<file path="src/rtl/int_vector_ctrl.sv">
// Interrupt vectoring controller: holds the arbiter's request until an instruction
// boundary, runs the req/ack handshake to the CPU and tracks in-service state until RETI.
// Optional two-level nesting with IP priority bits: define INT_NEST_EN.
module int_vector_ctrl #(
    parameter logic [15:0] VEC_BASE   = 16'h0003,
    parameter int unsigned VEC_STRIDE = 8,
    parameter int unsigned NUM_SRC    = 5
) (
    input  logic               clk,
    input  logic               rst_n,
    input  logic [NUM_SRC-1:0] int_early,
    input  logic               instr_end,
    input  logic               int_ack,
    input  logic               reti,
`ifdef INT_NEST_EN
    input  logic [NUM_SRC-1:0] IP,
`endif
    output logic               int_req,
    output logic [15:0]        int_vec,
    output logic [NUM_SRC-1:0] clr_flag,
    output logic               in_service
);

    localparam int unsigned IDX_W = (NUM_SRC > 1) ? $clog2(NUM_SRC) : 1;

    typedef enum logic [1:0] {IDLE, PEND, REQ, SERV} state_t;

    state_t             state;
    logic               block;
    logic [IDX_W-1:0]   idx_q;
    logic [NUM_SRC-1:0] cand;
    logic [IDX_W-1:0]   sel_idx;
    logic [15:0]        sel_vec;
    logic [NUM_SRC-1:0] idx_onehot;

`ifdef INT_NEST_EN
    logic               lo_active;
    logic               hi_active;
    logic [IDX_W-1:0]   lo_idx;
    logic [NUM_SRC-1:0] hi_req;
`endif

    function automatic logic [IDX_W-1:0] lowest_idx(input logic [NUM_SRC-1:0] v);
        lowest_idx = '0;
        for (int unsigned i = NUM_SRC; i > 0; i--)
            if (v[i-1]) lowest_idx = IDX_W'(i - 1);
    endfunction

    // While a low-priority handler runs, only high-priority sources may preempt it.
    always_comb begin
`ifdef INT_NEST_EN
        hi_req = int_early & IP;
        if (lo_active)
            cand = hi_req;
        else
            cand = (|hi_req) ? hi_req : int_early;
`else
        cand = int_early;
`endif
    end

    assign sel_idx    = lowest_idx(cand);
    assign sel_vec    = VEC_BASE + 16'(VEC_STRIDE * 32'(sel_idx));
    assign idx_onehot = {{(NUM_SRC-1){1'b0}}, 1'b1} << idx_q;

    always_ff @(posedge clk or negedge rst_n) begin
        if (!rst_n) begin
            state      <= IDLE;
            block      <= 1'b0;
            idx_q      <= '0;
            int_req    <= 1'b0;
            int_vec    <= '0;
            clr_flag   <= '0;
            in_service <= 1'b0;
`ifdef INT_NEST_EN
            lo_active  <= 1'b0;
            hi_active  <= 1'b0;
            lo_idx     <= '0;
`endif
        end else begin
            clr_flag <= '0;
            // Any instr_end releases the post-RETI block; a RETI in the same cycle re-sets it below.
            if (instr_end) block <= 1'b0;

            case (state)
                IDLE: begin
                    if (|cand && !block) begin
                        idx_q <= sel_idx;
                        state <= PEND;
                    end
                end
                PEND: begin
                    if (cand == '0) begin
`ifdef INT_NEST_EN
                        state <= lo_active ? SERV : IDLE;
`else
                        state <= IDLE;
`endif
                    end else begin
                        idx_q <= sel_idx;
                        if (instr_end) begin
                            int_req <= 1'b1;
                            int_vec <= sel_vec;
                            state   <= REQ;
                        end
                    end
                end
                REQ: begin
                    if (int_ack) begin
                        int_req    <= 1'b0;
                        in_service <= 1'b1;
                        state      <= SERV;
                        if (32'(idx_q) < 32'd4) clr_flag <= idx_onehot;
`ifdef INT_NEST_EN
                        if (lo_active) hi_active <= 1'b1;
                        else           lo_active <= 1'b1;
`endif
                    end
                end
                SERV: begin
`ifdef INT_NEST_EN
                    if (reti) begin
                        block <= 1'b1;
                        if (hi_active) begin
                            hi_active <= 1'b0;
                            idx_q     <= lo_idx;
                        end else begin
                            lo_active  <= 1'b0;
                            in_service <= 1'b0;
                            state      <= IDLE;
                        end
                    end else if (!hi_active && |hi_req && !block) begin
                        lo_idx <= idx_q;
                        idx_q  <= sel_idx;
                        state  <= PEND;
                    end
`else
                    if (reti) begin
                        in_service <= 1'b0;
                        block      <= 1'b1;
                        state      <= IDLE;
                    end
`endif
                end
                default: state <= IDLE;
            endcase
        end
    end

endmodule

</file>
<file path="config.mk">
export PLATFORM = asap7
export DESIGN_NAME = int_vector_ctrl
export DESIGN_NICKNAME = d
export VERILOG_FILES = /design/src/rtl/int_vector_ctrl.sv
export SDC_FILE = /design/constraint.sdc
export NUM_CORES = 1
export LEC_CHECK = 0
export BUFFER_PORTS_ARGS = -buffer_cell BUFx2_ASAP7_75t_R
export CORE_MARGIN = 2.5
export CORE_UTILIZATION = 35
export CORNER = WC
export CTS_BUF_LIST = BUFx4_ASAP7_75t_R
export CTS_CLUSTER_SIZE = 25
export DETAILED_ROUTE_END_ITERATION = 6
export PLACE_DENSITY_LB_ADDON = 0.12
export SYNTH_ARGS = -nofsm -noshare
export SYNTH_HDL_FRONTEND = slang
export SYNTH_SLANG_ARGS = --single-unit
</file>
<file path="constraint.sdc">
# times in ps, capacitances in fF
create_clock -name clk -period 380 [get_ports clk]
set_clock_uncertainty 5 [all_clocks]
set_input_delay 19 -clock clk [delete_from_list [all_inputs] [get_ports clk]]
set_output_delay 19 -clock clk [all_outputs]
set_load 10 [all_outputs]
</file>
**Word level (Yosys, flattened, before mapping)**

Index checks and enable logic that the tools add are counted.

- Register bits after elaboration: 29
- Word-level logic and storage cells: 60

- $add $sub $neg: 1
- $lt $le $gt $ge: 1
- Equality and inequality tests: 9
- Shift-type cells: 1
- Multiplexer cells: 27
- Bitwise logic cells: 1
- Reductions and logical operators: 13

Operator list:

| operator | count |
|---|---|
| $mux 3 | 7 |
| $mux 5 | 3 |
| $mux 2 | 5 |
| $ne 2x2->1 const B | 5 |
| $reduce_and 3->1 | 3 |
| $mux 1 | 8 |
| $pmux 2 s4 | 1 |
| $reduce_and 4->1 | 2 |
| $add 2x6->7 const A | 1 |
| $pmux 3 s2 | 1 |
| $reduce_bool 2->1 | 3 |
| $logic_not 5->1 | 1 |
| $reduce_or 5->1 | 1 |
| $shl 1x3->5 const A | 1 |
| $eq 2x2->1 const B | 2 |
| $pmux 1 s2 | 2 |
| $lt 3x3->1 const B | 1 |
| $ne 3x3->1 const B | 1 |
| $eq 2x1->1 const B | 1 |
| $logic_not 2->1 | 1 |
| $logic_and 1x1->1 | 1 |
| $logic_not 1->1 | 1 |
| $not 1->1 | 1 |

**Logic depth before layout (Yosys ltp)**

Gate-level depths: netlist (run 1).

- Depth in word-level cells: 7
- Depth in mapped cells: 5
- Gate-level depth less buffers: 4

**Worst setup path before layout (run 1)**

Ideal clock, no wire load.

- Path type: reg-to-reg
- From: register state[0]
- To: register idx_q[1]
- Library setup time: 33.0 ps
- Data arrival time: 290.7 ps
- Slack: 51.3 ps
- Cell stages (with the launch flop): 6
- Path buffers: 1
- Path through: DFFASRHQNx1 INVx1 OR2x4 NAND2x1 AO32x1 BUFx3

- Cells in the longest elaborated chain, start to end: 3

Ends and longest elaborated chain:

| what | RTL line | RTL |
|---|---|---|
| start, declared | 28 | `state_t state;` |
| start signal, assigned | 68 | `state <= IDLE;` |
| start signal, assigned | 89 | `state <= PEND;` |
| start signal, assigned | 97 | `state <= IDLE;` |
| $eq 2x1->1 or $logic_not 2->1 (tied branches) | 85 | `case (state)` |
| $ne 2x2->1 (no source line) or $reduce_bool 2->1 (tied branches) | -- |  |
| $reduce_and 3->1 (no source line) | -- |  |
| end signal, assigned | 88 | `idx_q <= sel_idx;` |
| end signal, assigned | 100 | `idx_q <= sel_idx;` |
| end, declared | 30 | `logic [IDX_W-1:0] idx_q;` |

Several ways; a longest one is shown, not always the timed one.
A chain may end at the register's enable or synchronous reset.

**Worst setup path in the final report (run 1)**

- From: register state[1]
- To: register int_vec[5]

- Cells in the longest elaborated chain, start to end: 2

Ends and longest elaborated chain:

| what | RTL line | RTL |
|---|---|---|
| $eq 2x1->1 | 85 |  |
| $reduce_and 3->1 (no source line) | -- |  |
| end signal, assigned | 103 | `int_vec <= sel_vec;` |
| end, declared | 19 | `output logic [15:0] int_vec,` |

No other way between the ends.

==> results of run 1 <==
==> logic make-up after synthesis <==
group,count (synthesis)
DFF,16
AOI/OAI and AO/OA,20
buffers and inverters,33
and+or+nand+nor,19
other,2
==> cell usage after synthesis, drive strengths merged <==
master / number
AO221: 2
OA21: 5
AO22: 1
OR4: 1
OAI21: 2
AO32: 1
NOR2: 1
AND3: 7
AND4: 2
AND2: 2
OA211: 1
TIEHI: 1
NAND2: 1
AOI21: 6
INV: 18
OA22: 1
OR2: 2
DFFASRHQN: 16
OR3: 1
NAND3: 1
OR5: 1
AO21: 1
TIELO: 1
BUF: 15
==> critical path, stage by stage (launching register included) <==
cell and delay, ps:
DFFASRHQNx1 89, BUFx2 54, AND3x1 61, AOI21x1 22, AOI21x1 19, BUFx2 28
==> metrics by stage <==
step	total power (W)	setup WS (ps)	hold WS (ps)
finish	0.0001871	75.82	2.844
global route	0.0001957	64.73	4.605
CTS	0.0001889	76.33	2.490
detailed placement	0.0001643	81.18	35.29
global placement	0.0001634	84.08	35.31
floorplan	0.0001501	51.29	-14.25
==> how the worst max path moves through the flow <==
| stage | slack, ps | depth (start not counted) | to |
|---|---|---|---|
| detailed placement | 81 | 4 | idx_q[0] |
| CTS | 76 | 5 | int_vec[5] |
| global placement | 84 | 4 | idx_q[0] |
| global route | 65 | 5 | int_vec[5] |
| floorplan | 51 | 5 | idx_q[1] |
| finish | 76 | 5 | int_vec[5] |
==> power groups by stage <==
stage,clock network [W],registers (W),logic (W)
global placement,0,0.0000628,0.000101
global route,0.0000243,0.0000631,0.000108
floorplan,0,0.0000629,0.0000872
CTS,0.0000229,0.0000620,0.000104
finish,0.0000223,0.0000619,0.000103
detailed placement,0,0.0000629,0.000101
==> state kept, by name, indices dropped and copies added (netlist names) <==
register / count
int_vec: 4
int_req: 1
block: 1
state: 2
in_service: 1
idx_q: 3
clr_flag: 4
==> per-layer routing <==
metal / vias to the layer above / global-route usage [%]
M2: 446 / 5.295
M5: 0 / 1.715
M1: 344 / -
M6: 0 / 0
M7: - / 0
M4: 23 / 1.948
M3: 49 / 4.875
==> area by class of cell <==
type	count	area [um^2]
clock buffers	3	0.3062
fillers	197	17.22
inverters	18	0.7873
multi-input cells	39	4.287
flip-flops and latches	16	6.065
well taps	42	1.225
tie cells	28	1.225
repair buffers	31	2.260
==> results.md, run 1 <==
* Status: finished clean
* Slew Limit Fails at 0
* Worst Hold Launch: int_early[1]
* Sw Ratio at 45.16%
* Worst hold path depth at 4
* Yosys top cell by area: DFFASRHQNx1
* First DRT Iteration DRCs at 19
* Fmax at 3.288 GHz
* Leading cell types by total area after synthesis: DFFASRHQNx1 (49%), BUFx2 (7.7%), INVx1 (6.4%), AOI21x1 (5.7%), AND3x1 (5.0%)
* Period utilisation layout at 80.05%
* Placer congestion estimate at 0.4611
* Critical Path Start: state[1]
* Share of layout cells above drive strength 1 at 36.30%
* Clock power frac at 11.9%
* Worst r2r src: state[1]
* Fin cells at 177
* IO Port Bufs at 20
* # rows at 21
* Worst Setup Start Kind: register
* Netlist Area Pre-Place at 12.35 um^2
* Clk sinks at 16
* Setup bufs post-CTS at 0
* GRT overflow at 0
* Most frequent cells in the layout: BUFx2 (31), INVx1 (18), DFFASRHQNx1 (16), TIEHIx1 (16), TIELOx1 (12)
* Max_cap viols at 0
* Mean Syn Cell Area at 0.1372 um^2
* Setup Viol. Count Final at 0
* WL/cell at 1.480 um
* Sequential area share after synthesis at 49.11%
* Top routing layer used: M5
* Global-route wire length before repair at 427 um
* Initial core utilization at 37.00%
* Pwr per Cell Area at 11580 nW/um^2
* Crit Path Class: reg -> reg
* Core Footprint at 33.37 um^2
* Area grow syn2layout at 30.82%
* Clock Path Buffers at 2
* CTS resizes at 0
* Clk Latency, worst-skew pair at 70 ps
* RSZ-0062 raised after global routing: false
* Cells after Synth at 90
* Commonest non-fill, non-tap cell in the layout: BUFx2
* DRT Wirelength at 262 um
* Seq pwr share at 33.1%
* CP Capture Type: register
* Clock root buffer: BUFx4
* Compound-cell area share of the yosys netlist at 19.13%
* Hpwl dp at 227.1 um
* Finished Core Util at 48.41%
* Vias in the first global route at 869
* Warnings, synthesis at 1
* Critical path required time at 420 ps
* Synth unique cells at 28
* I/O pin count at 33
* H-Tree Depth at 1
* M3 WL at 120 um
* Chip height at 10.94 um
* Die Width at 10.94 um
* Dpl cell area at 15.19 um^2
* Max VDD drop at 5368 uV
* Vias per cell at 4.870
* LEAKAGE at 136.0 nW
* CTS Buf Count at 3
* Largest net degree at the start of global routing at 17
* Vias post-DR at 862
* Relative slew slack at 67.32%
* Int Pwr at 0.0001025 W
* # hold bufs at CTS at 9
* Reg2reg setup slack at 76 ps
* Setup TNS at 0 ps
* Critical Path Fanout Max at 9
* All-Layer GR Usage at 2.786%
* Seq cells post-synth at 16
* Antenna fix cells at 0
* DRC violations left at 0
* Area share of the largest cell type after synthesis at 49.11%
* Psw at 0.00008449 W
* DIE AREA at 119.7 um^2
* Simple-Gate Fraction of Synth Area at 15.58%
* Worst-Margin Slew at 104.6 ps
* Combinational power share at 55.0%
* Crit path DAT at 344 ps
* Final Cell Area at 16.15 um^2
* Final Hold Vio Count at 0
* Worst reg-to-reg path cell count at 5
* Hold/Removal Path Class: in -> reg
* M2 wire length at 87 um
* Adder-Cell Fraction of Synth Area at 0%
* Largest family of logic cells by synthesized area: compound AO/OA/AOI/OAI gates
* Dpl cells at 165
* Min cycle time layout at 304.2 ps
* M4 WL at 32 um
* FF-to-FF End: int_vec[5]
* Nets at 147
* DR pass1 iterations at 2
* Xor/xnor share of the synthesized area at 0%
* CTS tree: built
* CTS clk-pin slew, worst paths at 28 ps
* Worst-case hold path end point: int_vec[3]
* Post-DRT Antenna Nets at 0
Note: power is estimated with default switching activity, not from simulation.
==> run 2, diff against run 1 <==
Settings changed: ABC_AREA set to 1.
Clock period 380 ps to 280 ps, I/O delays scaled along.
==> results.md, run 2 <==
* Worst Setup Start Kind: register
* RSZ-0062 raised after global routing: true
* Fill count at 229
* Sequential cell area at 6.065 um^2
* Power Total at 0.0003338 W
* Reg2reg setup slack at -30 ps
* Crit-path cells: BUFx3, NOR2x2, NAND2x1, NAND2x1, AOI21x1, AND2x2, NOR2x1
* GRT overflow at 0
* Final worst slack at -30.45 ps
* Commonest non-fill, non-tap cell in the layout: BUFx2
* Global-route wire length before repair at 453 um
* Post-synth top cells: INVx1 (21), DFFASRHQNx1 (16), NOR2x1 (14), BUFx2 (13), AOI21x1 (10)
* Critical path required time at 323 ps
* Vias per cell at 4.639
* Netlist Area Pre-Place at 14.11 um^2
* CTS Buf Count at 3
* I/O pin count at 33
* Die Width at 11.35 um
* # rows at 22
* Area share of the largest cell type after synthesis at 42.98%
* Post-synth top flop: DFFASRHQNx1
* M4 WL at 32 um
* Vias in the first global route at 971
* Crit path DAT at 353 ps
* DR pass1 iterations at 2
* M2 wire length at 98 um
* Area taken by multi-input logic gates at 6.255 um^2
* Hold/Removal Path Class: in -> reg
* Yosys top cell by area: DFFASRHQNx1
* IO Port Bufs at 20
* Critical path's most frequent cell: NAND2x1
* M3 WL at 116 um
* Seq cells post-synth at 16
* Critical Path Max Stage Delay at 103 ps
* Clk sinks at 16
* DIE AREA at 128.8 um^2
* Failing checks: negative setup slack
* Final Cell Area at 19.44 um^2
* Worst path slowest cell: DFFASRHQNx1
* Status: finished with violations
* Worst-Margin Slew at 109.3 ps
* Initial core utilization at 37.93%
* Relative slew slack at 65.84%
* Dpl cell area at 17.66 um^2
* Setup Viol. Count Final at 14
* Period utilisation layout at 110.9%
* Place WS at -37.44 ps
* Final Hold Vio Count at 0
* Sequential area share after synthesis at 42.98%
* Fmax at 3.221 GHz
* Leading cell types by total area after synthesis: DFFASRHQNx1 (43%), NOR2x1 (8.7%), AOI21x1 (8.3%), BUFx2 (6.7%), INVx1 (6.5%)
* Core Footprint at 37.21 um^2
* Clock Path Buffers at 2
* Max_cap viols at 0
* Most frequent cells in the layout: BUFx2 (28), INVx1 (19), DFFASRHQNx1 (16), TIEHIx1 (16)
* Clock root buffer: BUFx4
* Dpl cells at 192
* Critical Path Fanout Max at 3
* Vias post-DR at 965
* All-Layer GR Usage at 2.799%
* Asr flop ratio synth at 100.0%
* Warnings, synthesis at 1
* Post-DRT Antenna Nets at 0
* Area grow syn2layout at 37.71%
* First DRT Iteration DRCs at 17
* Setup TNS at -277.5 ps
* LEAKAGE at 176.3 nW
* WL/cell at 1.327 um
* Pwr per Cell Area at 17180 nW/um^2
* H-Tree Depth at 1
* Synth unique cells at 21
* Regs by FF count: clr_flag: 4 flops, int_vec: 4 flops, idx_q: 3 flops
* CTS tree: built
* Crit-path leading delay family: simple AND/OR/NAND/NOR gates
* Chip height at 11.35 um
* Max VDD drop at 4205 uV
* Top-count cell post-synth: INVx1
* CP Capture Type: register
* Min cycle time layout at 310.4 ps
* Crit Path Class: reg -> reg
* Share of layout cells above drive strength 1 at 37.80%
* CP Buf/Inv Count at 1
* DRT Wirelength at 276 um
* Slew Limit Fails at 0
* Fin cells at 208
* Antenna fix cells at 0
* Clk Latency, worst-skew pair at 72 ps
* CTS clk-pin slew, worst paths at 30 ps
* DRC violations left at 0
* Nets at 175
* Cells after Synth at 108
* Mean Syn Cell Area at 0.1307 um^2
* Largest net degree at the start of global routing at 17
* Placer congestion estimate at 0.4817
* Hpwl dp at 247.6 um
run 2: worst paths after layout:
path	start	endpoint	cells past startpoint
max	state[1]	state[0]	7
min	instr_end	block	4
max reg2reg	state[1]	state[0]	7
min reg2reg	int_vec[4]	int_vec[4]	1
max in group asynchronous	rst_n	int_vec[5]	4
min in group asynchronous	rst_n	state[1]	4
run 2: cell families (layout without fill, tap and decap cells):
logic type | Yosys count | after routing | synth area share, %
buffers and inverters | 36 | 66 | 14.67
flip-flops | 16 | 16 | 42.98
AO/OA/AOI/OAI | 17 | 17 | 13.74
other | 2 | 28 | 0.6198
AND/OR/NAND/NOR | 37 | 37 | 28.00
run 2: layer usage:
metal	GRT usage (%)	vias up	share of wire, %
M6	0	0	0
M4	1.788	18	12
M3	5.160	43	42
M1	-	397	-
M5	1.826	0	11
M2	5.066	507	36
M7	0	-	0
run 2: stage by stage:
step | utilization [%] | hold WS (ps)
floorplan | - | -19.25
global placement | 47.45 | 30.85
detailed placement | 47.45 | 30.99
CTS | 51.76 | 4.042
global route | 52.23 | 5.517
finish | 52.23 | 4.512
run 2: final cells by class:
class	count	area share (%)
Clock inverter	1	0.3001
Tap cell	44	6.602
Timing Repair Buffer	40	16.50
Tie cell	28	6.302
Multi-Input combinational cell	54	32.18
Inverter	22	5.326
Clock buffer	3	1.575
Sequential cell	16	31.21
run 2: what timing repair did:
action,CTS,global route
pin swaps,3,3
setup endpoints to repair,17,19
gates resized for setup,7,6
hold endpoints to repair,23,0
gates cloned,0,0
hold buffers,10,0
setup buffers,2,0
run 2: worst register-to-register path, delay by kind of cell (launching register included):
family                 cells  stage delay, ps
and+or+nand+nor            5             114
DFF                        1             103
buffers and inverters      1              43
AOI/OAI and AO/OA          1              22
run 2: power by group:
| part | switching [W] | total [W] | internal, W | leakage (nW) |
|---|---|---|---|---|
| registers | 0.0000146 | 0.0000931 | 0.0000785 | 37.2 |
| clock network | 0.0000168 | 0.0000327 | 0.0000158 | 5.66 |
| logic | 0.000131 | 0.000208 | 0.0000769 | 133 |
==> run 3, diff against run 2 <==
Settings changed: SETUP_SLACK_MARGIN set to 30.0.
==> results.md, run 3 (same netlist as run 2, synthesis figures left out) <==
* IO Port Bufs at 20
* Antenna fix cells at 0
* DIE AREA at 128.8 um^2
* Seq pwr share at 25.5%
* Clk sinks at 16
* Worst-Margin Slew at 109.0 ps
* Clk Latency, worst-skew pair at 72 ps
* Dpl cells at 193
* Critical Path Max Stage Delay at 102 ps
* Setup TNS at -249.1 ps
* Vias post-DR at 982
* M4 WL at 35 um
* GRT overflow at 0
* Psw at 0.0001687 W
* CTS Buf Count at 3
* Power Total at 0.0003609 W
* # rows at 22
* WL/cell at 1.286 um
* CP Capture Type: register
* Vias in the first global route at 980
* RSZ-0062 raised after global routing: true
* Max_cap viols at 0
* Fmax at 3.252 GHz
* Initial core utilization at 37.93%
* Worst path slowest cell: DFFASRHQNx1
* Status: finished with violations
* M2 wire length at 97 um
* CP Buf/Inv Count at 1
* Sw Ratio at 46.74%
* Setup Viol. Count Final at 15
* DR pass1 iterations at 2
* Critical path required time at 323 ps
* Relative slew slack at 65.93%
* Finished Core Util at 56.15%
* Crit Path Class: reg -> reg
* All-Layer GR Usage at 2.855%
* LEAKAGE at 216.3 nW
* Hold/Removal Path Class: in -> reg
* Critical Path Fanout Max at 3
* Commonest non-fill, non-tap cell in the layout: BUFx2
* Combinational power share at 65.4%
* Area grow syn2layout at 48.04%
* Share of layout cells above drive strength 1 at 42.20%
* Place WS at -37.23 ps
* Placer congestion estimate at 0.4830
* Clock root buffer: BUFx4
* Die Width at 11.35 um
* Chip height at 11.35 um
* DRT Wirelength at 279 um
* Failing checks: negative setup slack
* Hpwl dp at 243.9 um
* First DRT Iteration DRCs at 9
* Fin cells at 217
* Most frequent cells in the layout: BUFx2 (31), INVx1 (18), DFFASRHQNx1 (16), TIEHIx1 (16)
* Crit-path cells: BUFx3, NOR2x2, NAND2x1, NAND2x1, AOI21x1, AND2x2, NOR2x1
* Clock Path Buffers at 2
* Int Pwr at 0.0001920 W
* Crit-path leading delay family: simple AND/OR/NAND/NOR gates
* Largest net degree at the start of global routing at 17
* Global-route wire length before repair at 460 um
* Pwr per Cell Area at 17270 nW/um^2
* I/O pin count at 33
* M3 WL at 122 um
* Core Footprint at 37.21 um^2
* Min cycle time layout at 307.5 ps
* Worst Setup Start Kind: register
* Post-DRT Antenna Nets at 0
* H-Tree Depth at 1
* Period utilisation layout at 109.8%
* Crit path DAT at 351 ps
* CTS tree: built
* Max VDD drop at 4995 uV
* CTS clk-pin slew, worst paths at 30 ps
* Critical path's most frequent cell: NAND2x1
* Final Hold Vio Count at 0
* Final worst slack at -27.50 ps
* Clock power frac at 9.1%
* Nets at 184
* DRC violations left at 0
* Slew Limit Fails at 0
* Vias per cell at 4.525
* Regs by FF count: clr_flag: 4 flops, int_vec: 4 flops, idx_q: 3 flops
[run 3: changes by cell type in the layout (fill, tap and decap cells not counted), sizes merged]
| cell | change |
|---|---|
| BUF | +9 |
[run 3: repair_timing]
| item | CTS | global route |
|---|---|---|
| gates resized for setup | 35 | 9 |
| setup buffers | 7 | 2 |
| endpoints found under the setup margin | 27 | 27 |
| hold buffers | 11 | 0 |
| endpoints found under the hold margin | 23 | 0 |
| pin swaps | 5 | 3 |
[run 3: per-stage QoR]
| stage | instance area [um^2] | hold WS, ps |
|---|---|---|
| after floorplan | 15.31 | -19.25 |
| after global placement | 17.71 | 31.19 |
| after detailed placement | 17.71 | 31.14 |
| after CTS | 20.48 | 2.840 |
| after global routing | 20.89 | 4.417 |
| final | 20.89 | 3.151 |
[run 3: power groups by stage]
stage	logic, W	clock network (W)	registers [W]
final	0.000236	0.0000330	0.0000920
after global routing	0.000248	0.0000353	0.0000935
after CTS	0.000231	0.0000338	0.0000915
after detailed placement	0.000190	0	0.0000945
after global placement	0.000189	0	0.0000941
after floorplan	0.000155	0	0.0000939
[run 3: layout make-up]
cell class | instances | area, um^2
fill | 212 | 16.32
inverter | 22 | 1.050
clock buffer | 3 | 0.3062
timing repair buffer | 49 | 4.593
tie | 28 | 1.225
multi-input combinational | 54 | 6.313
sequential | 16 | 6.065
tap | 44 | 1.283
clock inverter | 1 | 0.05832
[run 3: final timing paths]
path | depth (start not counted) | end | slack, ps | from
max in group asynchronous | 4 | int_vec[1] | 226 | rst_n
worst max register to register | 7 | state[0] | -27 | state[1]
worst max-delay path | 7 | state[0] | -27 | state[1]
worst min register to register | 1 | block | 92 | block
worst min-delay path | 4 | block | 3 | instr_end
min in group asynchronous | 4 | block | 10 | rst_n
[run 3: routing by layer]
layer / part of all wire [%] / GRT usage, % / vias to the layer above
M4: 13 / 2.043 / 20
M3: 44 / 5.257 / 49
M5: 8.2 / 1.566 / 0
M2: 35 / 5.241 / 498
M1: - / - / 415
M6: 0 / 0 / 0
M7: 0 / 0 / -
[run 3: tightest hold or removal path, cell delays in order]
cell and delay [ps]:
BUFx2 19, BUFx2 31, BUFx2 29, OAI21x1 12
